==> src/rtl/branch_predictor_if.sv <==
// Branch predictor bus: fetch-side lookup, execute-side update and the
// misprediction counter, bundled so the predictor and its driver share one view.
//
// Handshake: there is no ready. The lookup is combinational from PCF and is
// valid in the same cycle. An update is a single-cycle strobe: when upd_valid
// is high at a rising clk edge, all upd_* fields are sampled on that edge and
// are otherwise ignored.
interface branch_predictor_if #(
    parameter int XLEN  = 32,
    parameter int IDX_W = 4
);
    logic [XLEN-1:0]  PCF;
    logic             predict_hit;
    logic             predict_taken;
    logic [XLEN-1:0]  predict_target;
    logic [IDX_W-1:0] predict_index;
    logic             upd_valid;
    logic [IDX_W-1:0] upd_index;
    logic [XLEN-1:0]  upd_pc;
    logic             upd_is_branch;
    logic             upd_is_jump;
    logic             upd_taken;
    logic [XLEN-1:0]  upd_target;
    logic             upd_mispredict;
    logic [15:0]      mispred_cnt;

    modport master (
        output PCF, upd_valid, upd_index, upd_pc, upd_is_branch, upd_is_jump,
               upd_taken, upd_target, upd_mispredict,
        input  predict_hit, predict_taken, predict_target, predict_index,
               mispred_cnt
    );

    modport slave (
        input  PCF, upd_valid, upd_index, upd_pc, upd_is_branch, upd_is_jump,
               upd_taken, upd_target, upd_mispredict,
        output predict_hit, predict_taken, predict_target, predict_index,
               mispred_cnt
    );
endinterface

==> src/rtl/branch_predictor.sv <==
// Direct-mapped branch target buffer with 2-bit saturating direction counters.
// MODE 0 indexes by PC alone (bimodal); MODE 1 XORs a non-speculative global
// history into the index (gshare). Lookups see pre-update table contents.
module branch_predictor #(
    parameter int XLEN    = 32,
    parameter int ENTRIES = 16,
    parameter int MODE    = 0,
    parameter int HIST_W  = 4
) (
    input  logic clk,
    input  logic rst,
    branch_predictor_if.slave bus
);
    localparam int IDX_W = $clog2(ENTRIES);
    localparam int TAG_W = XLEN - IDX_W - 2;

    logic [ENTRIES-1:0] valid_q;
    logic [ENTRIES-1:0] jump_q;
    logic [1:0]         cnt_q    [ENTRIES];
    logic [TAG_W-1:0]   tag_q    [ENTRIES];
    logic [XLEN-1:0]    target_q [ENTRIES];
    logic [HIST_W-1:0]  ghr_q;
    logic [15:0]        mispred_q;

    logic [IDX_W-1:0]   hist_ext;
    logic [IDX_W-1:0]   lk_idx;
    logic               lk_hit;
    logic               lk_taken;

    logic               upd_jump;
    logic               upd_branch;
    logic               upd_hit;
    logic               alloc;
    logic               wr_target;
    logic [IDX_W-1:0]   ui;

    // Word-offset bits of both PCs never reach the table.
    logic unused_pc_bits;
    assign unused_pc_bits = ^{bus.PCF[1:0], bus.upd_pc[IDX_W+1:0]};

    // Lookup index: PC word index, optionally XORed with zero-extended history.
    always_comb begin
        hist_ext = '0;
        hist_ext[HIST_W-1:0] = ghr_q;
        lk_idx = bus.PCF[IDX_W+1:2];
        if (MODE == 1) begin
            lk_idx = lk_idx ^ hist_ext;
        end
    end

    // Lookup: hit on valid and tag match; jumps are always taken.
    always_comb begin
        lk_hit   = valid_q[lk_idx] && (tag_q[lk_idx] == bus.PCF[XLEN-1:IDX_W+2]);
        lk_taken = lk_hit && (jump_q[lk_idx] || cnt_q[lk_idx][1]);
    end

    assign bus.predict_hit    = lk_hit;
    assign bus.predict_taken  = lk_taken;
    assign bus.predict_target = lk_taken ? target_q[lk_idx] : bus.PCF + XLEN'(4);
    assign bus.predict_index  = lk_idx;
    assign bus.mispred_cnt    = mispred_q;

    // Update decode; an instruction flagged as both branch and jump is a jump.
    always_comb begin
        ui         = bus.upd_index;
        upd_jump   = bus.upd_valid && bus.upd_is_jump;
        upd_branch = bus.upd_valid && bus.upd_is_branch && !bus.upd_is_jump;
        upd_hit    = valid_q[ui] && (tag_q[ui] == bus.upd_pc[XLEN-1:IDX_W+2]);
        alloc      = !upd_hit && (upd_jump || (upd_branch && bus.upd_taken));
        wr_target  = alloc || (upd_hit && (upd_jump || (upd_branch && bus.upd_taken)));
    end

    // Control state: valid bits, direction counters, history, mispredict count.
    always_ff @(posedge clk) begin
        if (rst) begin
            valid_q   <= '0;
            ghr_q     <= '0;
            mispred_q <= '0;
            for (int i = 0; i < ENTRIES; i++) begin
                cnt_q[i] <= 2'b01;
            end
        end else begin
            if (alloc) begin
                valid_q[ui] <= 1'b1;
                cnt_q[ui]   <= 2'b10;
            end else if (upd_hit && upd_branch) begin
                if (bus.upd_taken && cnt_q[ui] != 2'b11) begin
                    cnt_q[ui] <= cnt_q[ui] + 2'd1;
                end else if (!bus.upd_taken && cnt_q[ui] != 2'b00) begin
                    cnt_q[ui] <= cnt_q[ui] - 2'd1;
                end
            end
            if (upd_branch) begin
                ghr_q <= HIST_W'({ghr_q, bus.upd_taken});
            end
            if (bus.upd_valid && bus.upd_mispredict && mispred_q != 16'hFFFF) begin
                mispred_q <= mispred_q + 16'd1;
            end
        end
    end

    // Payload state: tags, targets and jump flags; reset only discards the update.
    always_ff @(posedge clk) begin
        if (!rst) begin
            if (wr_target) begin
                target_q[ui] <= bus.upd_target;
            end
            if (alloc) begin
                tag_q[ui]  <= bus.upd_pc[XLEN-1:IDX_W+2];
                jump_q[ui] <= upd_jump;
            end else if (upd_hit && upd_jump) begin
                jump_q[ui] <= 1'b1;
            end
        end
    end
endmodule

==> src/flat_wrapper.sv <==
// flat-port wrapper written by rule: the top's interface ports become plain ports
module branch_predictor_flat 
#(
    parameter int XLEN    = 32,
    parameter int ENTRIES = 16,
    parameter int MODE    = 0,
    parameter int HIST_W  = 4
)
  (clk, rst, bus_PCF, bus_upd_valid, bus_upd_index, bus_upd_pc, bus_upd_is_branch, bus_upd_is_jump, bus_upd_taken, bus_upd_target, bus_upd_mispredict, bus_predict_hit, bus_predict_taken, bus_predict_target, bus_predict_index, bus_mispred_cnt);
  branch_predictor_if #(.XLEN(XLEN), .IDX_W((4))) bus_i ();
  input  logic clk;
  input  logic rst;
  input wire logic [$bits(bus_i.PCF)-1:0] bus_PCF;
  input wire logic [$bits(bus_i.upd_valid)-1:0] bus_upd_valid;
  input wire logic [$bits(bus_i.upd_index)-1:0] bus_upd_index;
  input wire logic [$bits(bus_i.upd_pc)-1:0] bus_upd_pc;
  input wire logic [$bits(bus_i.upd_is_branch)-1:0] bus_upd_is_branch;
  input wire logic [$bits(bus_i.upd_is_jump)-1:0] bus_upd_is_jump;
  input wire logic [$bits(bus_i.upd_taken)-1:0] bus_upd_taken;
  input wire logic [$bits(bus_i.upd_target)-1:0] bus_upd_target;
  input wire logic [$bits(bus_i.upd_mispredict)-1:0] bus_upd_mispredict;
  output wire logic [$bits(bus_i.predict_hit)-1:0] bus_predict_hit;
  output wire logic [$bits(bus_i.predict_taken)-1:0] bus_predict_taken;
  output wire logic [$bits(bus_i.predict_target)-1:0] bus_predict_target;
  output wire logic [$bits(bus_i.predict_index)-1:0] bus_predict_index;
  output wire logic [$bits(bus_i.mispred_cnt)-1:0] bus_mispred_cnt;
  assign bus_i.PCF = bus_PCF;
  assign bus_i.upd_valid = bus_upd_valid;
  assign bus_i.upd_index = bus_upd_index;
  assign bus_i.upd_pc = bus_upd_pc;
  assign bus_i.upd_is_branch = bus_upd_is_branch;
  assign bus_i.upd_is_jump = bus_upd_is_jump;
  assign bus_i.upd_taken = bus_upd_taken;
  assign bus_i.upd_target = bus_upd_target;
  assign bus_i.upd_mispredict = bus_upd_mispredict;
  assign bus_predict_hit = bus_i.predict_hit;
  assign bus_predict_taken = bus_i.predict_taken;
  assign bus_predict_target = bus_i.predict_target;
  assign bus_predict_index = bus_i.predict_index;
  assign bus_mispred_cnt = bus_i.mispred_cnt;
  branch_predictor #(.XLEN(XLEN), .ENTRIES(ENTRIES), .MODE(MODE), .HIST_W(HIST_W)) u_core (.clk(clk), .rst(rst), .bus(bus_i));
endmodule
==> config.mk <==
export PLATFORM = ihp-sg13g2
export DESIGN_NAME = branch_predictor_flat
export DESIGN_NICKNAME = d
export VERILOG_FILES = /design/src/rtl/branch_predictor_if.sv /design/src/rtl/branch_predictor.sv /design/src/flat_wrapper.sv
export SDC_FILE = /design/constraint.sdc
export NUM_CORES = 1
export LEC_CHECK = 0
export BUFFER_PORTS_ARGS = -buffer_cell sg13g2_buf_4
export CORE_MARGIN = 17
export CORE_UTILIZATION = 45
export CTS_CLUSTER_SIZE = 6
export DETAILED_ROUTE_END_ITERATION = 6
export SETUP_SLACK_MARGIN = 0.05
export SLEW_MARGIN = 25
export SYNTH_ARGS = -nofsm -noshare
export SYNTH_HDL_FRONTEND = slang
export SYNTH_SLANG_ARGS = --single-unit
==> constraint.sdc <==
create_clock -name clk -period 4.2 [get_ports clk]
set_clock_uncertainty 0.05 [all_clocks]
set_input_delay 0.42 -clock clk [delete_from_list [all_inputs] [get_ports clk]]
set_output_delay 0.42 -clock clk [all_outputs]
set_load 0.1 [all_outputs]
# Word-level counts from Yosys, hierarchy flattened
# Memories as Yosys holds them, arrays and structs flattened.
# Cells that the tools add are included.
[op_classes]
order_cmp = 3
bitwise_logic = 5
add_sub_neg = 4
eq_ne = 4
reduce_logical = 26
muxes = 36
[ops]
columns = ["op", "n"]
rows = [
  ["equality test 26 bit", 2],
  ["adder 32 x 3 -> 32 bit, second input constant", 1],
  ["two-way mux 16 bit", 2],
  ["two-way mux 32 bit", 1],
  ["bitwise OR 16 bit", 2],
  ["two-way mux 1 bit", 24],
  ["adder 16 x 1 -> 16 bit, second input constant", 1],
  ["bitwise mux 16 bit", 1],
  ["logical AND 1 bit", 16],
  ["inequality test 16 bit, second input constant", 1],
  ["binary-select mux 1 bit (select 4 bit)", 3],
  ["less-than comparator 4 x 5 -> 1 bit, second input constant", 2],
  ["two-way mux 2 bit", 3],
  ["demux 1 bit (select 4 bit)", 1],
  [">= comparator 4 x 1 -> 1 bit, second input constant", 1],
  ["two-way mux 4 bit", 1],
  ["nonzero test 2 bit", 2],
  ["zero test 1 bit", 3],
  ["logical OR 1 bit", 3],
  ["adder 2 x 1 -> 2 bit, second input constant", 1],
  ["inequality test 2 bit, second input constant", 1],
  ["bitwise OR 1 bit", 2],
  ["AND reduction 2 bit", 1],
  ["OR reduction 2 bit", 1],
  ["other kinds (2)", 2],
]
[word_totals]
reg_bits = 48
n_memories = 3
in_bits = 107
wordCells = 84
ram_bits = 960
[mem_list]
columns = ["name", "words", "width", "read_ports", "rd_ports_with_merged_regs", "write_ports", "line_no", "rtl"]
rows = [
  ["u_core.target_q", 16, 32, 1, 0, 1, "branch_predictor.sv:21", "logic [XLEN-1:0] target_q [ENTRIES];"],
  ["u_core.tag_q", 16, 26, 2, 0, 1, "branch_predictor.sv:20", "logic [TAG_W-1:0] tag_q [ENTRIES];"],
  ["u_core.cnt_q", 16, 2, 2, 0, 16, "branch_predictor.sv:19", "logic [1:0] cnt_q [ENTRIES];"],
]

# Longest topological paths before layout
# Gate-level depths: netlist of the first run.
[logic_depth]
word_depth = 12
depth_mapped = 17

# Least setup slack after synthesis of the first run
# OpenSTA, ideal clock, no wires.
[synth_timing]
path_type = "in2out"
from = "in bus_PCF[2]"
to = "out bus_predict_target[22]"
stages = 13
n_path_buf = 5
required_ns = 3.730
path_slack_ns = 0.885
arrival_ns = 2.845
path_cell_list = "buf_8 buf_4 buf_4 mux4_1 mux4_1 xnor2_1 nand3_1 nor3_1 and4_1 and2_1 buf_2 buf_4 mux2_1"
[synth_via]
elab_chain_len = 5
word_cells_on_any_way = 13
classes_between = "add/sub (1); eq/ne (1); mux (5); reduce/logical (3); memory (3)"
[synth_rtl]
columns = ["item", "line_no", "rtl"]
rows = [
  ["start: declaration", "flat_wrapper.sv:13", "input wire logic [$bits(bus_i.PCF)-1:0] bus_PCF;"],
  ["memory read (16 x 26 bit) / binary-select mux 1 bit (select 4 bit) (equally long branches)", "n/a", ""],
  ["equality test 26 bit / two-way mux 1 bit (equally long branches)", "branch_predictor.sv:53", "lk_hit = valid_q[lk_idx] && (tag_q[lk_idx] == bus.PCF[XLEN-1:IDX_W+2]);"],
  ["logical AND 1 bit *", "branch_predictor.sv:53", ""],
  ["named net bus_predict_hit", "flat_wrapper.sv:22", "output wire logic [$bits(bus_i.predict_hit)-1:0] bus_predict_hit;"],
  ["logical AND 1 bit *", "branch_predictor.sv:54", "lk_taken = lk_hit && (jump_q[lk_idx] || cnt_q[lk_idx][1]);"],
  ["named net bus_predict_taken", "flat_wrapper.sv:23", "output wire logic [$bits(bus_i.predict_taken)-1:0] bus_predict_taken;"],
  ["two-way mux 32 bit *", "branch_predictor.sv:59", "assign bus.predict_target = lk_taken ? target_q[lk_idx] : bus.PCF + XLEN'(4);"],
  ["end: declaration", "flat_wrapper.sv:24", "output wire logic [$bits(bus_i.predict_target)-1:0] bus_predict_target;"],
]
# Mark *: on every way through the listed nets, which the timed path passes. The rest lies on a longest branch. The select of a mux whose other input is x is not followed.

# Worst setup path after layout of the first run
[layout_timing]
from = "in bus_PCF[2]"
to = "out bus_predict_target[23]"
[layout_via]
elab_chain_len = 5
word_cells_on_any_way = 13
classes_between = "add/sub (1); eq/ne (1); mux (5); reduce/logical (3); memory (3)"
[layout_rtl]
columns = ["item", "line_no"]
rows = [
  ["memory read (16 x 26 bit) (tied with other cells)", "n/a"],
  ["equality test 26 bit (tied with other cells)", "branch_predictor.sv:53"],
  ["logical AND 1 bit / logical OR 1 bit (equally long branches)", "branch_predictor.sv:53, branch_predictor.sv:54"],
  ["logical AND 1 bit", "branch_predictor.sv:54"],
  ["two-way mux 32 bit *", "branch_predictor.sv:59"],
]
# Mark *: on every way between the ends. The rest lies on a longest branch, timed or not. The select of a mux whose other input is x is not followed.

==> summary.txt, run 1 <==
Synthesis
  – Yosys cell types: 35
  – Post-synthesis sequential area ratio: 0.518
  – Cells after Synth: 3,566
  – Post-Syn Area: 95,400 um2
  – YS warnings: 1
  – Top_reg_cell synth: dfrbpq_1
  – Post-synthesis average cell area: 26.8 um2
  – #FFs+latches synth: 1,008

Global route
  – Largest net degree at the start of global routing: 17
  – GRT Total Usage: 0.105
  – First-pass GRT wire length: 291 mm
  – GRT overflow: 0
  – Vias in the first global route: 34,393
  – Antenna violations before repair: 0

Floorplanning
  – Row cnt: 121
  – Die area: 244,000 um2
  – Initial Utilization: 0.454
  – Tap cells: 0
  – Die Y: 494 um
  – Ports: 161
  – Core Area: 210,000 um2
  – Die Wd: 494 um

STA
  – Max_slew headroom: 0.690
  – Crit share post-route: 0.933
  – Worst slew pin tran: 0.778 ns
  – Max-fanout violation count: 1
  – Sum of negative setup slack: 0 ns
  – Min Tclk post-route: 3.92 ns
  – Final hold vios: 0
  – Max-slew violations: 0
  – Setup-failing EPs final: 0
  – Max frequency: 255 MHz
  – Setup repair after global routing missed its margin: no

Routing
  – Initial DRC Count: 1,689
  – Metal3 wire len: 93.7 mm
  – Drc violations: 0
  – Metal2 Routed Length: 104 mm
  – Drt wl/cell: 40.1 um
  – Remaining antenna violation count after routing: 0
  – Via count: 32,000
  – WL final: 202 mm
  – Vias per cell: 6.34
  – Drt pass-1 iters: 6
  – Wire length on Metal4: 4.45 mm

Placement
  – Placed insts: 4,825
  – IO Port Bufs: 154
  – DP HPWL: 153 mm
  – RD Place Congestion: 0.490
  – Placed Area: 104,000 um2

Clock network
  – Setup bufs post-CTS: 0
  – TritonCTS buffer count: 217
  – H-tree depth: 5
  – CTS clk-pin slew, worst paths: 0.02 ns
  – CTS tree: done
  – Cells resized by post-CTS repair: 0
  – CTS Hold Bufs: 0
  – Clock tree buffer depth: 4
  – Clk sink count: 1,008
  – Clk root buf: buf_16
  – Worst-skew pair later-pin latency: 0.42 ns

Setup path
  – Arr. time, crit path: 3.45 ns
  – Type of origin of the critical path: input pin
  – Worst-path maximum fanout: 8
  – CP endpoint kind: output port
  – CP Data Required Time: 3.73 ns
  – Critical path class: input pin to output port

Cells and area
  – N_diodes: 0
  – Commonest non-fill, non-tap cell in the layout: mux2_1
  – Final non-filler cell area: 114,000 um2
  – Synth-to-layout area growth: 19.7%
  – Share of post-route cells with drive strength above 1: 0.0980
  – Non-filler cells, final: 5,050
  – Fin nets: 5,151
  – Most frequent cells in the layout: mux2_1 (1,081), dfrbpq_1 (1,008), tiehi (1,008), buf_1 (399), mux4_1 (381)

Status
  – Status: finished, violations left
  – Failing checks: max-fanout violations

Flow run
  – Total of max-cap violations: 0

Power
  – P_leak: 6880 nW
  – Maximum VDD drop: 6.65 mV
  – Pwr dens: 258 nW/um2

Min path
  – Min-delay worst type: input pin to register
==> state kept, by name, summed over array words and instances, names as in the netlist <==
| name | flops |
|---|---|
| u_core.valid_q | 16 |
| u_core.bus.mispred_cnt | 16 |
| u_core.cnt_q | 32 |
| u_core.target_q | 512 |
| u_core.tag_q | 416 |
| u_core.jump_q | 16 |
==> path summary, 6_finish.rpt <==
check	end	depth (start not counted)	startpoint	slack (ns)
setup / recovery	bus_predict_target[23]	16	bus_PCF[2]	0.28
hold / removal	u_core.bus.mispred_cnt[9]	2	rst	0.12
setup reg to reg	u_core.tag_q[11][22]	13	u_core.tag_q[3][10]	1.41
hold reg to reg	u_core.jump_q[11]	1	u_core.jump_q[11]	0.26
==> cells by family after synthesis <==
family / after synthesis / share of synthesized area
buf+inv: 463 / 0.0585
xor+xnor: 89 / 0.0135
mux: 1462 / 0.358
flops: 1008 / 0.518
other cells: 1 / 0.0000761
compound gates: 139 / 0.0151
simple gates: 404 / 0.0374
==> area by class of cell <==
| type | instances | area [um2] |
|---|---|---|
| tie | 1008 | 7320 |
| sequential | 1008 | 49400 |
| inverter | 51 | 281 |
| clock buffer | 225 | 10200 |
| timing repair buffer | 664 | 6610 |
| multi-input combinational | 2094 | 40400 |
| fill | 10545 | 96100 |
==> through the flow <==
step | util | hold WS, ns | power [mW] | worst slack, ns
after floorplan | - | 0.236 | 17.6 | 0.885
after global placement | 0.495 | 0.249 | 18.3 | 0.312
after detailed placement | 0.495 | 0.252 | 18.3 | 0.316
after CTS | 0.543 | 0.0293 | 29.5 | 0.277
after global routing | 0.543 | 0.0304 | 30.2 | 0.142
final | 0.543 | 0.122 | 29.4 | 0.281
==> where the power goes <==
group,internal [mW],switching (mW)
Combinational,1.66,1.12
Sequential,14.9,0.589
Clock,7.77,3.38
==> routing by layer <==
metal   track usage  vias to the layer above  share of wire
Metal5            0                        -        0.00060
Metal4      0.00170                       18          0.022
Metal3        0.179                      527           0.46
Metal2        0.246                    15106           0.51
Metal1            -                    16349              -
==> critical path, cell delays in order <==
cell    delay [ns]
buf_4         0.15
buf_8         0.14
buf_4         0.15
buf_2         0.19
buf_8         0.14
mux4_1        0.22
mux2_1        0.16
nor2_1        0.14
nor4_1        0.10
xor2_1        0.11
nor3_1        0.19
and4_1        0.25
and2_1        0.41
buf_4         0.27
mux2_1        0.23
buf_4         0.17
==> cell usage after synthesis (all sizes together), types with 7 or more instances <==
cell,count,area [um2]
a21o,19,241
a21oi,25,227
a221oi,7,102
a22oi,39,423
and2,16,145
and4,10,145
buf,412,5300
dfrbpq,1008,49400
inv,51,281
mux2,1081,19600
mux4,381,14500
nand2,79,573
nand2b,47,426
nand3,32,290
nand4,21,229
nor2,85,617
nor2b,28,254
nor3,33,314
nor4,12,142
o21ai,49,445
or2,26,236
xnor2,61,885
xor2,28,406
(Power assumes the default switching activity.)
==> run 2: changes to the inputs <==
--- a/config.mk
+++ b/config.mk
@@ -5,11 +5,12 @@
 export SDC_FILE = /design/constraint.sdc
 export NUM_CORES = 1
 export LEC_CHECK = 0
-export BUFFER_PORTS_ARGS = -buffer_cell sg13g2_buf_4
+export BUFFER_PORTS_ARGS = -buffer_cell sg13g2_buf_2
 export CORE_MARGIN = 17
 export CORE_UTILIZATION = 45
 export CTS_CLUSTER_SIZE = 6
 export DETAILED_ROUTE_END_ITERATION = 6
+export PLACE_DENSITY = 0.65
 export SETUP_SLACK_MARGIN = 0.05
 export SLEW_MARGIN = 25
 export SYNTH_ARGS = -nofsm -noshare
==> constraint.sdc (replaced) <==
create_clock -name clk -period 3.55 [get_ports clk]
set_clock_uncertainty 0.05 [all_clocks]
set_input_delay 0.355 -clock clk [delete_from_list [all_inputs] [get_ports clk]]
set_output_delay 0.355 -clock clk [all_outputs]
set_load 0.1 [all_outputs]
==> summary.txt, run 2 (synthesis results as in run 1) <==
Routing
  – Metal2 Routed Length: 106 mm (was 104 mm)
  – Via count: 32,126 (was 32,000)
  – Remaining antenna violation count after routing: 0 (unchanged)
  – Drt pass-1 iters: 5 (was 6)
  – Drt wl/cell: 39.7 um (was 40.1 um)
  – Metal3 wire len: 93.1 mm (was 93.7 mm)
  – Wire length on Metal4: 3.07 mm (was 4.45 mm)
  – Vias per cell: 6.29 (was 6.34)
  – Initial DRC Count: 1,543 (was 1,689)
  – WL final: 203 mm (was 202 mm)
  – Drc violations: 0 (unchanged)

Clock network
  – Setup bufs post-CTS: 0 (unchanged)
  – TritonCTS buffer count: 217 (unchanged)
  – Worst-skew pair later-pin latency: 0.43 ns (was 0.42 ns)
  – CTS clk-pin slew, worst paths: 0.02 ns (about the same)
  – Clock tree buffer depth: 4 (unchanged)
  – CTS tree: done (unchanged)
  – Clk sink count: 1,008 (unchanged)
  – Clk root buf: buf_16 (unchanged)
  – H-tree depth: 5 (unchanged)

Setup path
  – CP endpoint kind: output port (unchanged)
  – CP top delay family: buffers and inverters (unchanged)
  – Critical path class: input pin to output port (unchanged)
  – Slowest cell on crit path: mux4_1 (was and2_1)
  – CP Data Required Time: 3.14 ns (was 3.73 ns)
  – Worst-path cell chain: buf_2 -> buf_2 -> buf_2 -> mux4_1 -> mux2_1 -> nor2_1 -> a21oi_1 -> xor2_1 -> nor4_1 -> and4_1 -> and2_1 -> buf_8 -> buf_2 -> mux2_1 -> buf_16 (was buf_4 -> buf_8 -> buf_4 -> buf_2 -> buf_8 -> mux4_1 -> mux2_1 -> nor2_1 -> nor4_1 -> xor2_1 -> nor3_1 -> and4_1 -> and2_1 -> buf_4 -> mux2_1 -> buf_4)
  – Worst-path maximum fanout: 8 (unchanged)
  – CP max stage delay: 0.27 ns (was 0.41 ns)
  – Arr. time, crit path: 2.89 ns (was 3.45 ns)
  – WP buf/inv: 6 (was 7)
  – CP most frequent cell: buf_2 (was buf_4)
  – Type of origin of the critical path: input pin (unchanged)

Floorplanning
  – Die Wd: 494 um (unchanged)
  – Initial Utilization: 0.454 (unchanged)
  – Ports: 161 (unchanged)
  – Tap cells: 0 (unchanged)
  – Die area: 244,000 um2 (unchanged)
  – Die Y: 494 um (unchanged)
  – Core Area: 210,000 um2 (unchanged)
  – Row cnt: 121 (unchanged)

STA
  – WHS: 0.0920 ns (was 0.122 ns)
  – Max frequency: 303 MHz
  – Setup-failing EPs final: 0 (unchanged)
  – Max_slew headroom: 0.751 (was 0.690)
  – Final hold vios: 0 (unchanged)
  – Max-slew violations: 0 (unchanged)
  – Crit share post-route: 0.929
  – Setup repair after global routing missed its margin: no (unchanged)
  – Min Tclk post-route: 3.30 ns
  – Worst slew pin tran: 0.625 ns (was 0.778 ns)
  – Post-route setup slack: 0.253 ns (was 0.281 ns)
  – Max-fanout violation count: 1 (unchanged)
  – Sum of negative setup slack: 0 ns (unchanged)

Placement
  – DP HPWL: 152 mm (was 153 mm)
  – Placement Setup Slack: 0.141 ns (was 0.316 ns)
  – IO Port Bufs: 154 (unchanged)
  – RD Place Congestion: 0.486 (was 0.490)

Cells and area
  – N_diodes: 0 (unchanged)
  – Max reg flops: 512 (unchanged)
  – Largest reg by FF count: u_core.target_q (unchanged)
  – Most frequent cells in the layout: mux2_1 (1,081), dfrbpq_1 (1,008), tiehi (1,008), mux4_1 (381), buf_1 (364) (was mux2_1 (1,081), dfrbpq_1 (1,008), tiehi (1,008), buf_1 (399), mux4_1 (381))
  – Fin nets: 5,210 (was 5,151)
  – Final core utilization: 0.552 (was 0.543)
  – Synth-to-layout area growth: 21.6% (was 19.7%)
  – Share of post-route cells with drive strength above 1: 0.112 (was 0.0980)
  – Commonest non-fill, non-tap cell in the layout: mux2_1 (unchanged)
  – Biggest regs: u_core.target_q (512), u_core.tag_q (416), u_core.cnt_q (32) (unchanged)

Global route
  – Antenna violations before repair: 1 (was 0)
  – GRT overflow: 0 (unchanged)
  – Vias in the first global route: 34,990 (was 34,393)
  – Largest net degree at the start of global routing: 17 (unchanged)
  – First-pass GRT wire length: 293 mm (was 291 mm)
  – GRT Total Usage: 0.106 (was 0.105)

Min path
  – Min-delay worst type: input pin to register (unchanged)

Power
  – Pint: 28.8 mW (was 24.3 mW)
  – Net Switching: 6.09 mW (was 5.09 mW)
  – Clock power share: 0.379 (about the same)
  – Seq pwr share: 0.524 (was 0.526)
  – Logic pwr share: 0.096 (was 0.094)
  – Pwr dens: 301 nW/um2 (was 258 nW/um2)
  – Maximum VDD drop: 5.63 mV (was 6.65 mV)
  – P_leak: 6830 nW (was 6880 nW)
  – Switch share: 0.174 (was 0.173)

Flow run
  – Total of max-cap violations: 0 (unchanged)

Status
  – Status: finished, violations left (unchanged)
  – Failing checks: max-fanout violations (unchanged)
==> run 2: changes by cell type in the layout (fill, tap and decap cells not counted) <==
cell,delta
dlygate4sd3_1,+17
buf_4,-131
buf_16,+35
buf_8,+36
a21oi_2,+1
buf_1,-35
a21oi_1,-1
buf_2,+137
==> run 2: worst paths after layout <==
path | start | endpoint | cells after the start | slack, ns
max | bus_PCF[3] | bus_predict_target[29] | 15 | 0.25
min | bus_upd_target[7] | u_core.target_q[2][7] | 2 | 0.09
max reg2reg | u_core.tag_q[11][10] | u_core.tag_q[0][24] | 13 | 0.74
min reg2reg | u_core.target_q[8][9] | u_core.target_q[8][9] | 1 | 0.26
==> run 2: layout make-up <==
class	instances	area, um2
fillers	10370	94300
flip-flops and latches	1008	49400
multi-input cells	2094	40400
clock buffers	225	10200
repair buffers	723	8410
tie cells	1008	7320
inverters	51	281
==> run 2: layer usage <==
layer,share of wire,global-route usage,up-vias
Metal1,-,-,16451
Metal2,0.53,0.251,15260
Metal3,0.46,0.177,411
Metal4,0.015,0.000743,4
Metal5,0.00022,0,-
==> run 2: power by group through the flow <==
stage	Sequential, mW	Clock (mW)	Combinational (mW)
final	18.3	13.2	3.37
after global routing	18.5	13.7	3.62
after CTS	18.3	13.3	3.36
after detailed placement	18.4	0	3.31
after global placement	18.4	0	3.29
after floorplan	18.1	0	2.61
==> run 2: repair_timing <==
action,CTS,global route
gates resized for setup,0,2
endpoints found under the hold margin,28,3
hold buffers,14,3
endpoints found under the setup margin,0,29
==> run 2: metrics by stage <==
| step | total power [mW] | instances | instance area (um2) |
|---|---|---|---|
| floorplan | 20.8 | 4573 | 103000 |
| global placement | 21.7 | 4867 | 106000 |
| detailed placement | 21.7 | 4867 | 106000 |
| CTS | 35.0 | 5106 | 116000 |
| global route | 35.8 | 5109 | 116000 |
| finish | 34.9 | 5109 | 116000 |
==> run 3: changes to the inputs <==
--- a/config.mk
+++ b/config.mk
@@ -6,11 +6,14 @@
 export NUM_CORES = 1
 export LEC_CHECK = 0
 export BUFFER_PORTS_ARGS = -buffer_cell sg13g2_buf_2
+export CELL_PAD_IN_SITES_DETAIL_PLACEMENT = 1
+export CELL_PAD_IN_SITES_GLOBAL_PLACEMENT = 1
 export CORE_MARGIN = 17
 export CORE_UTILIZATION = 45
+export CTS_BUF_LIST = sg13g2_buf_4 sg13g2_buf_8
 export CTS_CLUSTER_SIZE = 6
 export DETAILED_ROUTE_END_ITERATION = 6
-export PLACE_DENSITY = 0.65
+export PLACE_DENSITY_LB_ADDON = 0.1
 export SETUP_SLACK_MARGIN = 0.05
 export SLEW_MARGIN = 25
 export SYNTH_ARGS = -nofsm -noshare
==> summary.txt, run 3 (synthesis results as in run 1) <==
Global route
  – GRT overflow: 0 (unchanged)
  – Antenna violations before repair: 3 (was 1)
  – GRT Total Usage: 0.113 (was 0.106)
  – First-pass GRT wire length: 311 mm (was 293 mm)
  – Largest net degree at the start of global routing: 17 (unchanged)
  – Vias in the first global route: 36,026 (was 34,990)

Routing
  – Metal3 wire len: 97.6 mm (was 93.1 mm)
  – Drt wl/cell: 41.9 um (was 39.7 um)
  – Vias per cell: 6.24 (was 6.29)
  – Wire length on Metal4: 2.87 mm (was 3.07 mm)
  – Drc violations: 0 (unchanged)
  – Remaining antenna violation count after routing: 0 (unchanged)
  – Via count: 32,310 (was 32,126)
  – Drt pass-1 iters: 5 (unchanged)
  – Initial DRC Count: 1,587 (was 1,543)
  – Metal2 Routed Length: 117 mm (was 106 mm)
  – WL final: 217 mm (was 203 mm)

Floorplanning
  – Core Area: 210,000 um2 (unchanged)
  – Die area: 244,000 um2 (unchanged)
  – Row cnt: 121 (unchanged)
  – Die Wd: 494 um (unchanged)
  – Die Y: 494 um (unchanged)
  – Initial Utilization: 0.454 (unchanged)
  – Tap cells: 0 (unchanged)
  – Ports: 161 (unchanged)

Power
  – Logic pwr share: 0.116 (was 0.096)
  – Maximum VDD drop: 5.03 mV (was 5.63 mV)
  – Pint: 24.3 mW (was 28.8 mW)
  – Seq pwr share: 0.617 (was 0.524)
  – Pwr dens: 262 nW/um2 (was 301 nW/um2)
  – P_leak: 6500 nW (was 6830 nW)
  – Net Switching: 5.34 mW (was 6.09 mW)
  – Clock power share: 0.267 (was 0.379)
  – Switch share: 0.180 (was 0.174)

Clock network
  – Worst-skew pair later-pin latency: 0.47 ns (was 0.43 ns)
  – H-tree depth: 5 (unchanged)
  – Clk root buf: buf_8 (was buf_16)
  – TritonCTS buffer count: 217 (unchanged)
  – Clk sink count: 1,008 (unchanged)
  – CTS clk-pin slew, worst paths: 0.03 ns (was 0.02 ns)
  – CTS tree: done (unchanged)
  – Clock tree buffer depth: 4 (unchanged)

Cells and area
  – FILL cells: 12,100 (was 10,370)
  – Largest reg by FF count: u_core.target_q (unchanged)
  – Fin nets: 5,283 (was 5,210)
  – Max reg flops: 512 (unchanged)
  – Synth-to-layout area growth: 18.4% (was 21.6%)
  – Final core utilization: 0.537 (was 0.552)
  – Biggest regs: u_core.target_q (512), u_core.tag_q (416), u_core.cnt_q (32) (unchanged)
  – Non-filler cells, final: 5,182 (was 5,109)
  – Final non-filler cell area: 113,000 um2 (was 116,000 um2)
  – Share of post-route cells with drive strength above 1: 0.119 (was 0.112)
  – Most frequent cells in the layout: mux2_1 (1,081), dfrbpq_1 (1,008), tiehi (1,008), mux4_1 (381), buf_1 (377) (was mux2_1 (1,081), dfrbpq_1 (1,008), tiehi (1,008), mux4_1 (381), buf_1 (364))
  – N_diodes: 0 (unchanged)
  – Commonest non-fill, non-tap cell in the layout: mux2_1 (unchanged)

Setup path
  – Worst-path maximum fanout: 8 (unchanged)
  – Type of origin of the critical path: input pin (unchanged)
  – Reg-to-Reg Start: u_core.tag_q[15][5] (was u_core.tag_q[11][10])
  – CP endpoint kind: output port (unchanged)
  – Crit path launch: bus_PCF[3] (unchanged)
  – Critical path class: input pin to output port (unchanged)
  – Arr. time, crit path: 2.89 ns (about the same)
  – CP Data Required Time: 3.14 ns (about the same)

Status
  – Status: finished, violations left (unchanged)
  – Failing checks: max-fanout violations (unchanged)

STA
  – Setup repair after global routing missed its margin: no (unchanged)
  – Min Tclk post-route: 3.29 ns (was 3.30 ns)
  – Post-route setup slack: 0.255 ns (was 0.253 ns)
  – Worst slew pin tran: 0.509 ns (was 0.625 ns)
  – Max-slew violations: 0 (unchanged)
  – Sum of negative setup slack: 0 ns (unchanged)
  – Max-fanout violation count: 1 (unchanged)
  – Max frequency: 304 MHz (was 303 MHz)
  – Final hold vios: 0 (unchanged)
  – Max_slew headroom: 0.797 (was 0.751)
  – Setup-failing EPs final: 0 (unchanged)
  – Crit share post-route: 0.928 (was 0.929)

Min path
  – Min-delay worst type: input pin to register (unchanged)
  – Min-delay src: bus_upd_target[12] (was bus_upd_target[7])

Placement
  – RD Place Congestion: 0.493 (was 0.486)
  – Placement Setup Slack: 0.170 ns (was 0.141 ns)
  – Placed Area: 107,000 um2 (was 106,000 um2)
  – Placed insts: 4,921 (was 4,867)
  – IO Port Bufs: 154 (unchanged)
  – DP HPWL: 165 mm (was 152 mm)

Flow run
  – Total of max-cap violations: 0 (unchanged)
run 3: cell count changes in the layout (fill, tap and decap cells not counted):
cell	before	now
buf_2	205	209
buf_8	62	300
buf_16	260	59
nor4_1	11	10
buf_1	364	377
nor4_2	1	2
dlygate4sd3_1	17	36
run 3: routing by layer:
metal   GRT usage  up-vias  part of all wire
Metal1          -    16634                 -
Metal2      0.274    15309              0.54
Metal3      0.185      359              0.45
Metal4   0.000928        8             0.013
Metal5          0        -           0.00034
run 3: critical path, stage by stage:
cell	delay, ns
buf_2	0.16
buf_4	0.18
buf_1	0.22
buf_1	0.39
buf_1	0.33
buf_1	0.39
mux4_1	0.34
mux4_1	0.22
mux2_1	0.17
buf_16	0.11
run 3: cell type report:
cell class | instances | area [um2] | share of cell area
timing repair buffer | 796 | 10200 | 0.0907
multi-input combinational | 2094 | 40400 | 0.358
inverter | 51 | 281 | 0.00249
sequential | 1008 | 49400 | 0.437
clock buffer | 225 | 5310 | 0.0470
tie | 1008 | 7320 | 0.0648
run 3: timing repair:
item | CTS | global route
endpoints found under the hold margin | 65 | 13
setup endpoints to repair | 0 | 14
hold buffers | 31 | 5
resized for setup | 0 | 2
setup buffers | 0 | 0
run 3: per-stage QoR:
stage | hold slack [ns] | power [mW]
2_1_floorplan | 0.236 | 20.8
3_3_place_gp | 0.251 | 21.8
3_5_place_dp | 0.254 | 21.8
4_1_cts | 0.00221 | 29.7
5_1_grt | 0.000542 | 30.6
6_report | 0.0836 | 29.7
run 3: worst paths after layout:
| kind | endpoint | slack, ns | cells after the start |
|---|---|---|---|
| setup / recovery | bus_predict_target[25] | 0.26 | 10 |
| hold / removal | u_core.target_q[15][12] | 0.08 | 2 |
| setup reg to reg | u_core.tag_q[14][9] | 0.93 | 15 |
| hold reg to reg | u_core.jump_q[12] | 0.26 | 1 |
run 3: power by group through the flow:
stage | logic (mW) | clock network (mW) | registers [mW]
6_report | 3.44 | 7.91 | 18.3
5_1_grt | 3.72 | 8.42 | 18.4
4_1_cts | 3.45 | 7.96 | 18.3
3_5_place_dp | 3.40 | 0 | 18.4
3_3_place_gp | 3.36 | 0 | 18.4
2_1_floorplan | 2.61 | 0 | 18.1
